File: src/rtl/preamble_pkg.sv
// Definitions shared by the preamble stripper and the preamble inserter:
// the preamble word, its length in words, FSM encodings and a saturating counter helper.
package preamble_pkg;

  localparam logic [15:0] C_PREAMBLE_PATTERN = 16'hABCD;
  localparam int unsigned C_PREAMBLE_LEN     = 1;

  localparam logic [1:0] C_HUNT    = 2'd0;
  localparam logic [1:0] C_PAYLOAD = 2'd1;
  localparam logic [1:0] C_DROP    = 2'd2;

  function automatic logic [15:0] sat_inc16(input logic [15:0] value);
    return (value == 16'hFFFF) ? value : value + 16'd1;
  endfunction

endpackage

File: src/rtl/axis_out_reg.sv
// Single-entry AXI-Stream output register. A new word may be loaded in the
// same cycle the held word drains, so throughput is one word per cycle.
module axis_out_reg #(
  parameter int C_DATA_WIDTH = 16
) (
  input  logic                    clk_i,
  input  logic                    rst_i,
  input  logic                    load,
  input  logic [C_DATA_WIDTH-1:0] load_data,
  input  logic                    load_last,
  output logic                    can_load,
  output logic [C_DATA_WIDTH-1:0] m_axis_tdata,
  output logic                    m_axis_tvalid,
  input  logic                    m_axis_tready,
  output logic                    m_axis_tlast
);

  assign can_load = ~m_axis_tvalid | m_axis_tready;

  // NOTE: registers are updated with non-blocking assignments so every
  // flop samples pre-edge values regardless of statement order.
  always_ff @(posedge clk_i or posedge rst_i) begin
    if (rst_i) begin
      m_axis_tdata  <= '0;
      m_axis_tlast  <= 1'b0;
      m_axis_tvalid <= 1'b0;
    end else if (load) begin
      m_axis_tdata  <= load_data;
      m_axis_tlast  <= load_last;
      m_axis_tvalid <= 1'b1;
    end else if (m_axis_tready) begin
      m_axis_tvalid <= 1'b0;
    end
  end

endmodule

File: src/rtl/preamble_strip.sv
// Removes a one-word preamble from each AXI-Stream frame, forwards at most
// C_FRAME_LEN payload words and counts good and errored frames.
module preamble_strip
  import preamble_pkg::*;
#(
  parameter int C_DATA_WIDTH = 16,
  parameter int C_FRAME_LEN  = 10
) (
  input  logic                    clk_i,
  input  logic                    rst_i,
  input  logic [C_DATA_WIDTH-1:0] s_axis_tdata,
  input  logic                    s_axis_tvalid,
  output logic                    s_axis_tready,
  input  logic                    s_axis_tlast,
  output logic [C_DATA_WIDTH-1:0] m_axis_tdata,
  output logic                    m_axis_tvalid,
  input  logic                    m_axis_tready,
  output logic                    m_axis_tlast,
  output logic                    frame_err_o,
  output logic [15:0]             good_cnt_o,
  output logic [15:0]             err_cnt_o
);

  localparam int                    CW       = $clog2(C_FRAME_LEN + 1);
  localparam logic [C_DATA_WIDTH-1:0] PATTERN = C_DATA_WIDTH'(C_PREAMBLE_PATTERN);
  localparam logic [CW-1:0]         LAST_IDX = CW'(C_FRAME_LEN - 1);

  logic [1:0]    state, state_nxt;
  logic [CW-1:0] cnt, cnt_nxt;
  logic          hs, load, load_last, can_load;
  logic          err_evt, good_evt;

  // Input is refused during reset so an in-flight word is never accepted.
  assign s_axis_tready = ~rst_i & ((state == C_PAYLOAD) ? can_load : 1'b1);
  assign hs            = s_axis_tvalid & s_axis_tready;

  // NOTE: every output of this block gets a default first so no path
  // leaves a signal unassigned and no latch is inferred.
  always_comb begin
    state_nxt = state;
    cnt_nxt   = cnt;
    load      = 1'b0;
    load_last = s_axis_tlast;
    err_evt   = 1'b0;
    good_evt  = 1'b0;
    case (state)
      C_HUNT: begin
        if (hs) begin
          if (s_axis_tdata == PATTERN && !s_axis_tlast) begin
            state_nxt = C_PAYLOAD;
            cnt_nxt   = '0;
          end else begin
            err_evt   = 1'b1;
            state_nxt = s_axis_tlast ? C_HUNT : C_DROP;
          end
        end
      end
      C_PAYLOAD: begin
        if (hs) begin
          load = 1'b1;
          if (s_axis_tlast) begin
            good_evt  = 1'b1;
            state_nxt = C_HUNT;
          end else if (cnt == LAST_IDX) begin
            // Oversized frame: close it downstream, discard the remainder.
            load_last = 1'b1;
            err_evt   = 1'b1;
            state_nxt = C_DROP;
          end else begin
            cnt_nxt = cnt + CW'(1);
          end
        end
      end
      C_DROP: begin
        if (hs && s_axis_tlast) state_nxt = C_HUNT;
      end
      default: state_nxt = C_HUNT;
    endcase
  end

  always_ff @(posedge clk_i or posedge rst_i) begin
    if (rst_i) begin
      state       <= C_HUNT;
      cnt         <= '0;
      frame_err_o <= 1'b0;
      good_cnt_o  <= '0;
      err_cnt_o   <= '0;
    end else begin
      state       <= state_nxt;
      cnt         <= cnt_nxt;
      frame_err_o <= err_evt;
      if (good_evt) good_cnt_o <= sat_inc16(good_cnt_o);
      if (err_evt)  err_cnt_o  <= sat_inc16(err_cnt_o);
    end
  end

  axis_out_reg #(
    .C_DATA_WIDTH (C_DATA_WIDTH)
  ) u_out_reg (
    .clk_i         (clk_i),
    .rst_i         (rst_i),
    .load          (load),
    .load_data     (s_axis_tdata),
    .load_last     (load_last),
    .can_load      (can_load),
    .m_axis_tdata  (m_axis_tdata),
    .m_axis_tvalid (m_axis_tvalid),
    .m_axis_tready (m_axis_tready),
    .m_axis_tlast  (m_axis_tlast)
  );

endmodule

File: config.mk
export PLATFORM = ihp-sg13g2
export DESIGN_NAME = preamble_strip
export DESIGN_NICKNAME = d
export VERILOG_FILES = /design/src/rtl/preamble_pkg.sv /design/src/rtl/axis_out_reg.sv /design/src/rtl/preamble_strip.sv
export SDC_FILE = /design/constraint.sdc
export NUM_CORES = 1
export LEC_CHECK = 0
export BUFFER_PORTS_ARGS = -buffer_cell sg13g2_buf_2
export CORE_MARGIN = 20
export CORE_UTILIZATION = 52
export DETAILED_ROUTE_END_ITERATION = 12
export PLACE_DENSITY = 0.79
export SYNTH_ARGS = -nofsm -noshare
export SYNTH_HDL_FRONTEND = slang
export SYNTH_HIERARCHICAL = 1
export SYNTH_SLANG_ARGS = --single-unit
File: constraint.sdc
create_clock -name clk_i -period 1.73 [get_ports clk_i]
set_input_delay 0.346 -clock clk_i [delete_from_list [all_inputs] [get_ports clk_i]]
set_output_delay 0.346 -clock clk_i [all_outputs]
set_load 0.03 [all_outputs]
## After elaboration in Yosys (flattened, before gate mapping)

Cells that the tools add are included.

| cells by class | value |
|---|---|
| reduce and logical (&&, ||, !) cells | 10 |
| add/sub/neg operators | 3 |
| bitwise gates (word level) | 7 |
| equality and inequality tests | 13 |
| mux-type cells | 31 |

Operators by type and width:

| kind | number |
|---|---|
| == test 16 bit, second input constant | 3 |
| adder 16 x 1 -> 16 bit, second input constant | 2 |
| 2-to-1 mux 4 bit | 5 |
| 2-to-1 mux 1 bit | 16 |
| 2-to-1 mux 2 bit | 7 |
| != test 2 bit, second input constant | 6 |
| case mux 4 bit (2 select lines) | 1 |
| case mux 2 bit (3 select lines) | 1 |
| AND reduction 6 bit | 1 |
| adder 4 x 1 -> 4 bit, second input constant | 1 |
| == test 4 bit, second input constant | 1 |
| NOT 1 bit | 4 |
| AND reduction 2 bit | 2 |
| AND reduction 4 bit | 1 |
| nonzero test 2 bit | 2 |
| != test 3 x 2 -> 1 bit, second input constant | 1 |
| bitwise AND 1 bit | 2 |
| == test 2 x 1 -> 1 bit, second input constant | 1 |
| == test 2 bit, second input constant | 1 |
| logical AND 1 bit | 2 |
| logical NOT 2 bit | 1 |
| case mux 1 bit (2 select lines) | 1 |
| logical NOT 1 bit | 1 |
| bitwise OR 1 bit | 1 |

| word-level totals | value |
|---|---|
| flip-flop bits (word level) | 57 |
| word-level logic and storage cells | 72 |

## Depth between registers and ports, before layout

Gate-level depths: netlist of the first run.

| logic depth | value |
|---|---|
| word-level depth | 8 |
| depth in mapped cells | 8 |
| depth with buffers taken out | 6 |

## By module

Netlist of the first run, hierarchy kept.

By module, submodules not included:

| module | times used | cells an instance | sequential area each (µm²) | area each (µm²) |
|---|---|---|---|---|
| preamble_strip | 1 | 217 | 1,910.6 | 3,706.8 |
| axis_out_reg | 1 | 40 | 881.8 | 1,319.1 |

## Least setup slack after synthesis of the first run

No wires, ideal clock.

| path | value |
|---|---|
| path type | in2reg |
| start | input port m_axis_tready |
| end | register good_cnt_o[14] |
| required time | 1.610 ns |
| slack | 0.275 ns |
| library setup time | 0.120 ns |
| buffers on the path | 0 |
| arrival | 1.335 ns |
| stages on the path | 6 |
| cells stage by stage | nand2b_1 -> nand3b_1 -> nor4_2 -> and2_2 -> nand4_1 -> mux2_1 |

| between the ends | value |
|---|---|
| longest elaborated chain between the ends | 7 |

RTL lines:

| item | RTL line | source |
|---|---|---|
| from (decl) | preamble_strip.sv:17 | `input logic m_axis_tready,` |
| bitwise OR 1 bit | axis_out_reg.sv:18 | `assign can_load = ~m_axis_tvalid \| m_axis_tready;` |
| 2-to-1 mux 1 bit | preamble_strip.sv:34 | `assign s_axis_tready = ~rst_i & ((state == C_PAYLOAD) ? can_load : 1'b1);` |
| bitwise AND 1 bit | preamble_strip.sv:34 |  |
| bitwise AND 1 bit | preamble_strip.sv:35 | `assign hs = s_axis_tvalid & s_axis_tready;` |
| 2-to-1 mux 1 bit | preamble_strip.sv:59 | `if (hs) begin` |
| 2-to-1 mux 1 bit | preamble_strip.sv:46 | `case (state)` |
| AND reduction 2 bit (no line) | - |  |
| to (signal assigned) | preamble_strip.sv:92 | `if (good_evt) good_cnt_o <= sat_inc16(good_cnt_o);` |
| to (decl) | preamble_strip.sv:20 | `output logic [15:0] good_cnt_o,` |

Every way passes these cells.
A chain may end at the register's enable or synchronous reset.

## Worst setup path in the final report of the first run

| path | value |
|---|---|
| start | register state[0] |
| end | register err_cnt_o[14] |

| between the ends | value |
|---|---|
| longest elaborated chain between the ends | 7 |
| elaborated cells on any way between the ends | 9 |
| classes of those cells | eq/ne: 1; mux: 4; bitwise: 2; reduce/logical: 2 |

RTL lines:

| item | RTL line | source |
|---|---|---|
| from (decl) | preamble_strip.sv:28 | `logic [1:0] state, state_nxt;` |
| from (signal assigned) | preamble_strip.sv:89 | `state <= state_nxt;` |
| == test 2 x 1 -> 1 bit | preamble_strip.sv:34, preamble_strip.sv:46 |  |
| 2-to-1 mux 1 bit | preamble_strip.sv:34 |  |
| bitwise AND 1 bit | preamble_strip.sv:34 |  |
| bitwise AND 1 bit | preamble_strip.sv:35 |  |
| 2-to-1 mux 1 bit, on equally long branches | preamble_strip.sv:59, preamble_strip.sv:48 |  |
| case mux 1 bit (2 select lines) * | preamble_strip.sv:46 |  |
| AND reduction 2 bit (no line) * | - |  |
| to (signal assigned) | preamble_strip.sv:93 | `if (err_evt) err_cnt_o <= sat_inc16(err_cnt_o);` |
| to (decl) | preamble_strip.sv:21 | `output logic [15:0] err_cnt_o` |

Mark *: on every way between the ends. The rest lies on a longest branch, timed or not.

==> flow_metrics.tcl, run 1 <==
set metrics [dict create \
    multi_input_area_um2 2020 \
    p_seq_share_pct 59.4 \
    ys_warn_count 4 \
    synth.top_cell.area_share_pct 55.6 \
    die_area_um2 19100 \
    drc 0 \
    setup_viol 0 \
    power_frac_clock_pct 33.3 \
    grt_max_degree 17 \
    grt_remaining_overflow 0 \
    die_x_um 138 \
    routed_wirelength_um 8780 \
    synth_largest_area_cell "dfrbpq_1" \
    viasPerCell 5.77 \
    fp-row-count 25 \
    setup-tns-final_ns 0 \
    period_needed_ns 1.50 \
    crit_arrival_ns 1.71 \
    portBuffers 72 \
    clk_pin_slew_ns 0.03 \
    coreArea_um2 9250 \
    switchingPower_mw 0.557 \
    cts_tree "done" \
    end_kind "register" \
    yosysSeqAreaShare_pct 55.6 \
    clk_latency_ns 0.32 \
    post_cts_resize_count 0 \
    wl_per_cell_um 24.1 \
    initial_core_util_pct 54.3 \
    synth.most_common_cell "dfrbpq_1" \
    max_cap_violations 0 \
    drv_fanout 1 \
    cts_setup_buffers 0 \
    outcome "finished with violations" \
    grt_pass1_wl_um 13600 \
    critPathLaunchType "register" \
    num_vias 2107 \
    violations "max-fanout violations" \
    cp_max_fo 7 \
    hpwl_um 6900 \
    ys_types 32 \
    skew_ns 0.00360 \
    relSlewSlack_pct 87.1 \
    rsz0062_at_grt "false" \
    crit_type "reg -> reg" \
    fin_util_pct 66.4 \
    clkSinkCount 57 \
    power.density_nw_per_um2 525 \
    hold_viol_final 0 \
    cts_root_buffer "buf_4" \
    tightest_slew_ns 0.322 \
    synth_ff_type "dfrbpq_1" \
    max_freq_mhz 665 \
    initialDrtViolationCount 87 \
    synth.area.top_cells "dfrbpq_1 (56%), mux2_1 (5.4%), xor2_1 (4.9%), nor4_1 (3.7%), nor2_1 (3.3%)" \
    cts_buffers 17 \
    die_y_um 138 \
    grt_pass1_vias 2208 \
    syn_avg_cell_area_um2 19.6 \
    final-seq-area_um2 2790 \
    antenna_found_initial 0 \
    synth_cells 257 \
    drive_gt1_share_pct 28.8 \
    comb_power_share_pct 7.3 \
    synth_area_um2 5030 \
    diodes 0 \
    hp-class "in -> reg" \
    drv_slew 0 \
    gr-usage-all-layers_pct 6.38 \
    htreeDepth 4 \
    p_sw_share_pct 17.3 \
    n_fill_cell 453 \
    p_leak_nw 232 \
    antenna_left 0 \
    ioPinCount 73 \
    area_delta_synth_final_pct 22.3 \
    n_tap_cell 0 \
    critPathRequiredTime_ns 1.94 \
    ctsHoldBuffers 0 \
    ir_worst_vdd_mv 5.00 \
    post-route-period-util_pct 86.9 \
    synth_common_cells "dfrbpq_1 (57), nor2_1 (23), nor4_1 (17), xor2_1 (17), nand2_1 (16)" \
    clockBufferDepth 2 \
    fin_nets 381 \
    ys_ff_latch 57 \
    gp_congestion 0.564 \
    synth_nets 278 \
    p_int_mw 2.67 \
    first_pass_iters 4 \
]
==> cell families (layout without fill, tap and decap cells) <==
kind of cell           count (synthesis)  after routing  share of synthesized area (%)
AO/OA/AOI/OAI                         16             16                           3.10
XOR/XNOR                              22             22                           6.35
buffers and inverters                 22            130                           4.33
flip-flops                            57             57                           55.6
multiplexers                          23             23                           8.59
AND/OR/NAND/NOR                      117            117                           22.1
==> metrics by stage <==
step	power [mW]	area, um2	setup WS [ns]	hold WS [ns]	instances
floorplan	2.06	5030	0.275	0.271	257
global placement	2.16	5720	0.175	0.280	341
detailed placement	2.17	5720	0.126	0.282	341
CTS	3.25	6150	0.222	0.210	365
global route	3.32	6150	0.116	0.194	365
finish	3.23	6150	0.227	0.219	365
==> power groups by stage <==
stage / registers [mW] / clock network (mW) / logic (mW)
4_1_cts: 1.92 / 1.09 / 0.240
5_1_grt: 1.92 / 1.15 / 0.254
6_report: 1.92 / 1.08 / 0.236
3_3_place_gp: 1.93 / 0 / 0.233
3_5_place_dp: 1.93 / 0 / 0.238
2_1_floorplan: 1.98 / 0 / 0.0795
==> layout by cell type, fill, tap and decap left out, types with 3 or more instances in the layout <==
cell type / instances
buf_2: 73
dfrbpq_1: 57
nor2_1: 23
inv_1: 22
buf_8: 18
xor2_1: 17
nor4_1: 17
nand2_1: 16
buf_1: 16
mux2_1: 15
nor3_1: 10
nand3_1: 9
nand2b_1: 9
a21oi_1: 8
mux2_2: 8
nand4_1: 7
and4_1: 6
nor2b_1: 5
o21ai_1: 5
and2_1: 5
xnor2_1: 5
a21o_1: 3
==> area by class of cell <==
type                            instances  share of cell area (%)
Multi-Input combinational cell        178                    32.8
Sequential cell                        57                    45.4
Inverter                               15                    1.33
Clock inverter                          7                   0.620
Clock buffer                           17                    6.38
Timing Repair Buffer                   91                    13.4
==> critical path: stages (launching register included) <==
cell and delay, ns:
dfrbpq_1 0.24, nand2b_1 0.19, nor4_1 0.30, nor3_2 0.15, buf_1 0.13, nor4_1 0.19, mux2_1 0.19
==> routing by layer <==
metal / global-route usage, % / routed length (um) / part of all wire (%) / up-vias
Metal1: - / - / - / 1156
Metal2: 15.1 / 4550 / 52 / 926
Metal3: 10.9 / 4160 / 47 / 21
Metal4: 0 / 59 / 0.67 / 4
Metal5: 0 / 7 / 0.080 / -
==> path summary, 6_finish.rpt <==
path                                  from                        end  slack, ns  cells past startpoint
hold reg to reg              good_cnt_o[3]              good_cnt_o[3]       0.29                      1
min in group asynchronous            rst_i                     cnt[2]       0.38                      2
setup / recovery                  state[0]              err_cnt_o[14]       0.23                      6
hold / removal             s_axis_tdata[7]  u_out_reg/m_axis_tdata[7]       0.22                      2
max in group asynchronous            rst_i              good_cnt_o[2]       0.89                      4
setup reg to reg                  state[0]              err_cnt_o[14]       0.23                      6
==> registers in the layout, indices dropped and copies added (netlist names) <==
name                     flops
cnt                          4
err_cnt_o                   16
frame_err_o                  1
good_cnt_o                  16
state                        2
u_out_reg/m_axis_tdata      16
u_out_reg/m_axis_tlast       1
u_out_reg/m_axis_tvalid      1
(Power assumes the default switching activity.)
==> run 2: changes to the inputs <==
--- a/config.mk
+++ b/config.mk
@@ -9,5 +9,5 @@
 export CORE_MARGIN = 20
-export CORE_UTILIZATION = 52
+export CORE_UTILIZATION = 54
 export DETAILED_ROUTE_END_ITERATION = 12
-export PLACE_DENSITY = 0.79
+export PLACE_DENSITY = 0.82
 export SYNTH_ARGS = -nofsm -noshare
--- a/constraint.sdc
+++ b/constraint.sdc
@@ -3,2 +3,2 @@
 set_output_delay 0.346 -clock clk_i [all_outputs]
-set_load 0.03 [all_outputs]
+set_load 0.005 [all_outputs]
==> run 2 against run 1 <==
The run still ends with max-fanout violations unresolved. Power down 1.4%. Clock skew increased by 0.0012 ns. Highest routed layer is now Metal4. Routed wire length is 0.31% higher. Cell count is the same. Non-clock buffer count is the same. Flip-flop and latch count unchanged.
==> flow_metrics.tcl, run 2 (synthesized netlist as in run 1, its figures left out) <==
set metrics [dict create \
    clkSinkCount 57 \
    p_int_mw 2.67 \
    crit_arrival_ns 1.67 \
    fin_hold_ws_ns 0.212 \
    p_seq_share_pct 60.1 \
    post-route-period-util_pct 84.2 \
    die_x_um 136 \
    whs_endpoint "u_out_reg/m_axis_tdata[3]" \
    drc 0 \
    post-route-cell-area_um2 6120 \
    power_frac_clock_pct 34.4 \
    crit_type "reg -> reg" \
    coreArea_um2 8710 \
    rrSetupSlack_ns 0.27 \
    gr-usage-all-layers_pct 6.91 \
    final_cells 365 \
    p_leak_nw 204 \
    ctsHoldBuffers 0 \
    cts_setup_buffers 0 \
    area_delta_synth_final_pct 21.7 \
    setup-tns-final_ns 0 \
    reg2reg_to "err_cnt_o[14]" \
    max_cap_violations 0 \
    first_pass_iters 4 \
    initial_core_util_pct 57.7 \
    grt_pass1_wl_um 13700 \
    comb_power_share_pct 5.4 \
    drv_fanout 1 \
    holdPathStages 2 \
    num_vias 2091 \
    diodes 0 \
    dp_cells 341 \
    dpl_cell_area_um2 5690 \
    fp-row-count 24 \
    critPathRequiredTime_ns 1.94 \
    fin_nets 381 \
    wl_per_cell_um 24.1 \
    final_common_cell "buf_2" \
    clk_pin_slew_ns 0.03 \
    routed_wirelength_um 8810 \
    htreeDepth 4 \
    clockBufferDepth 2 \
    hold_start "s_axis_tdata[3]" \
    die_y_um 136 \
    ir_worst_vdd_mv 5.75 \
    viasPerCell 5.73 \
    outcome "finished with violations" \
    skew_ns 0.00478 \
    violations "max-fanout violations" \
    worst_slack_ns 0.273 \
    cts_tree "done" \
    switchingPower_mw 0.512 \
    reg2reg_from "state[0]" \
    ioPinCount 73 \
    relSlewSlack_pct 89.0 \
    antenna_left 0 \
    max_freq_mhz 686 \
    power.density_nw_per_um2 520 \
    grt_remaining_overflow 0 \
    initialDrtViolationCount 76 \
    layout_common_cells "buf_2 (75), dfrbpq_1 (57), nor2_1 (23)" \
    cts_buffers 17 \
    rsz0062_at_grt "false" \
    largestRegisters "err_cnt_o: 16 flops, good_cnt_o: 16 flops, u_out_reg/m_axis_tdata: 16 flops" \
    tightest_slew_ns 0.277 \
    cp_max_fo 8 \
    antenna_found_initial 0 \
    grt_pass1_vias 2158 \
    end_kind "register" \
    fin_util_pct 70.2 \
    post_cts_resize_count 0 \
    power_mw 3.18 \
    portBuffers 72 \
    p_sw_share_pct 16.1 \
    setup_viol 0 \
    period_needed_ns 1.46 \
    hold_viol_final 0 \
    drive_gt1_share_pct 28.8 \
    worstRegToRegCells 6 \
    hp-class "in -> reg" \
    n_tap_cell 0 \
    gp_congestion 0.554 \
    drv_slew 0 \
    clk_latency_ns 0.33 \
    pre_cts_ws_ns 0.164 \
    die_area_um2 18600 \
    grt_max_degree 17 \
    hpwl_um 6980 \
    critPathLaunchType "register" \
    cts_root_buffer "buf_4" \
]
==> run 2: changes by cell type in the layout (fill, tap and decap cells not counted) <==
cell   previous run  this run
buf_2            73        75
buf_8            18        16
==> run 2: worst max path at each step <==
stage / startpoint / to / cells after the start
CTS: state[0] / err_cnt_o[14] / 6
floorplan: m_axis_tready / good_cnt_o[14] / 6
detailed placement: m_axis_tready / err_cnt_o[3] / 8
global route: state[0] / err_cnt_o[14] / 6
global placement: m_axis_tready / err_cnt_o[3] / 8
finish: state[0] / err_cnt_o[14] / 6
==> run 2: final cells by class <==
| cell class | instances | area [um2] |
|---|---|---|
| Multi-Input combinational cell | 178 | 2020 |
| Fill cell | 401 | 2590 |
| Clock inverter | 7 | 38.1 |
| Inverter | 15 | 81.6 |
| Timing Repair Buffer | 91 | 797 |
| Sequential cell | 57 | 2790 |
| Clock buffer | 17 | 392 |
==> run 2: worst max-delay path, cell delays in order (launching register included) <==
cell and delay [ns]:
dfrbpq_1 0.24, nand2b_1 0.18, nor4_1 0.30, nor3_2 0.08, buf_1 0.14, nor4_1 0.20
mux2_1 0.20
==> run 2: layer usage <==
metal	vias up	wire (um)	GRT usage (%)
Metal1	1152	-	-
Metal2	908	4760	17.3
Metal3	31	3910	11.0
Metal4	0	132	0
Metal5	-	0	0
==> run 2: power groups by stage <==
stage                     Combinational, mW  Clock, mW  Sequential, mW
after floorplan                      0.0788          0            1.92
after global placement                0.170          0            1.93
after detailed placement              0.174          0            1.93
after CTS                             0.176       1.12            1.91
after global routing                  0.190       1.19            1.92
final                                 0.173       1.10            1.91
==> run 3: changes to the inputs <==
Settings changed: ABC_AREA from default to 1, CORE_UTILIZATION 54 to 50, PLACE_DENSITY 0.82 to 0.78.
Clock period 1.73 ns to 1.2 ns, I/O delays scaled along.
==> run 3 against run 2 <==
The run ends with max-fanout violations, negative setup slack unresolved. Flip-flop and latch count is the same. Synthesized cell count up 35%. Combinational power grew to 5.2 times the previous value. Area after synthesis up 9.9%. Routed wire length up 36%. Cell count up 62%.
==> flow_metrics.tcl, run 3 <==
set metrics [dict create \
    outcome "finished with violations" \
    violations "max-fanout violations, negative setup slack" \
    ys_warn_count 4 \
    n_fill_cell 490 \
    coreArea_um2 10700 \
    hold_viol_final 0 \
    final_common_cell "buf_1" \
    worst_slack_ns -0.324 \
    fp-row-count 27 \
    drv_slew 0 \
    wl_metal2_um 6680 \
    relSlewSlack_pct 89.8 \
    synth_common_cells "nand2_1 (82), dfrbpq_1 (57), nand2_2 (45), nand3_1 (30), inv_1 (27)" \
    p_leak_nw 225 \
    power_mw 5.68 \
    cts_buffers 17 \
    reg2reg_from "good_cnt_o[0]" \
    post-route-period-util_pct 127 \
    max_freq_mhz 656 \
    ir_worst_vdd_mv 18.4 \
    power.density_nw_per_um2 710 \
    drc 0 \
    period_needed_ns 1.52 \
    htreeDepth 4 \
    critPathRequiredTime_ns 1.41 \
    ctsHoldBuffers 0 \
    grt_max_degree 17 \
    wl_metal4_um 363 \
    diodes 0 \
    crit_type "reg -> reg" \
    cts_root_buffer "buf_4" \
    rrSetupSlack_ns -0.32 \
    area_delta_synth_final_pct 44.9 \
    largestRegisters "err_cnt_o: 16 flops, good_cnt_o: 16 flops, u_out_reg/m_axis_tdata: 16 flops" \
    pre_cts_ws_ns -0.353 \
    hpwl_um 8910 \
    startpoint "good_cnt_o[0]" \
    die_area_um2 21000 \
    clockBufferDepth 2 \
    ioPinCount 73 \
    dp_cells 530 \
    first_pass_iters 4 \
    wl_per_cell_um 20.3 \
    synth_ff_type "dfrbpq_1" \
    die_x_um 145 \
    syn_avg_cell_area_um2 16.0 \
    ys_types 28 \
    n_tap_cell 0 \
    synth_nets 367 \
    clk_pin_slew_ns 0.03 \
    grt_remaining_overflow 0 \
    hp-class "in -> reg" \
    antenna_left 0 \
    skew_ns 0.00303 \
    synth_area_um2 5520 \
    final_cells 590 \
    tightest_slew_ns 0.256 \
    cp_max_fo 2 \
    grt_pass1_wl_um 18800 \
    setup_viol 34 \
    end_kind "register" \
    max_cap_violations 0 \
    portBuffers 72 \
    synth.area.top_cells "dfrbpq_1 (51%), nand2_1 (11%), nand2_2 (8.9%), nand3_1 (4.9%), nor2_1 (2.9%)" \
    fin_nets 600 \
    die_y_um 145 \
    antenna_found_initial 0 \
    fin_util_pct 74.9 \
    crit_arrival_ns 1.73 \
    layout_common_cells "buf_1 (129), buf_2 (86), nand2_2 (76)" \
    cp-endpoint "good_cnt_o[12]" \
    drv_fanout 1 \
    initialDrtViolationCount 136 \
    worstRegToRegCells 16 \
    drive_gt1_share_pct 39.7 \
    clk_latency_ns 0.33 \
    initial_core_util_pct 51.7 \
    rsz0062_at_grt "true" \
    synth_cells 346 \
    gr-usage-all-layers_pct 7.84 \
    ys_ff_latch 57 \
    routed_wirelength_um 12000 \
    yosysSeqAreaShare_pct 50.6 \
    wl_metal3_um 4920 \
    cts_tree "done" \
    viasPerCell 5.10 \
    clkSinkCount 57 \
    grt_pass1_vias 3090 \
    gp_congestion 0.572 \
    synth.most_common_cell "nand2_1" \
    synth.top_cell.area_share_pct 50.6 \
    synth_largest_area_cell "dfrbpq_1" \
    reg2reg_to "good_cnt_o[12]" \
    num_vias 3008 \
    critPathLaunchType "register" \
]
==> run 3: cell families after synthesis <==
logic type,after synthesis,share of synthesized area (%)
simple gates,216,34.7
flops,57,50.6
buf+inv,37,6.84
xor+xnor,18,4.73
compound gates,17,2.86
mux,1,0.329
==> run 3: area by class of cell <==
| type | instances | area (um2) | area share (%) |
|---|---|---|---|
| Sequential cell | 57 | 2810 | 35.1 |
| Timing Repair Buffer | 223 | 1970 | 24.6 |
| Clock buffer | 23 | 435 | 5.44 |
| Inverter | 28 | 191 | 2.38 |
| Clock inverter | 7 | 38.1 | 0.476 |
| Multi-Input combinational cell | 252 | 2560 | 32.0 |
==> run 3: worst min path at each step <==
stage	to	start	cells after the start
2_1_floorplan	cnt[0]	cnt[0]	2
3_3_place_gp	u_out_reg/m_axis_tdata[5]	u_out_reg/m_axis_tdata[5]	2
3_5_place_dp	u_out_reg/m_axis_tdata[10]	u_out_reg/m_axis_tdata[10]	2
4_1_cts	u_out_reg/m_axis_tdata[14]	s_axis_tdata[14]	3
5_1_grt	u_out_reg/m_axis_tdata[14]	s_axis_tdata[14]	3
6_report	u_out_reg/m_axis_tdata[14]	s_axis_tdata[14]	3
==> run 3: stage by stage <==
stage	hold slack [ns]	instance area, um2	setup TNS [ns]
after floorplan	0.264	5590	-8.81
after global routing	0.0754	8000	-12.88
after CTS	0.0718	7900	-7.74
final	0.0900	8000	-8.44
after global placement	0.276	7030	-8.39
after detailed placement	0.278	7030	-10.68
==> run 3: metal layers <==
metal,up-vias,track usage (%),share of wire [%]
Metal1,1621,-,-
Metal2,1326,20.6,56
Metal3,61,11.8,41
Metal4,0,0,3.0
Metal5,-,0,0
==> run 3: power breakdown <==
| group | total [mW] | switching, mW | internal, mW |
|---|---|---|---|
| Clock | 1.65 | 0.575 | 1.08 |
| Sequential | 3.14 | 0.126 | 3.02 |
| Combinational | 0.892 | 0.439 | 0.453 |
==> run 3: worst max-delay path, stage by stage, from the launching register on <==
cell and delay [ns]:
dfrbpq_2 0.19, nand2_2 0.05, nor2b_2 0.07, nand2_2 0.07, nor2b_2 0.06, nand2_2 0.06, nor2b_2 0.07, nand2_2 0.06
nor2b_2 0.05, nand4_1 0.13, buf_1 0.11, buf_1 0.07, buf_1 0.07, buf_1 0.07, xnor2_1 0.08, nand3_1 0.14
nand2_2 0.05
==> run 3: what timing repair did <==
action / 4_1_cts / 5_1_grt
setup buffers: 32 / 3
endpoints found under the setup margin: 42 / 53
pin swaps: 14 / 11
resized for setup: 41 / 21
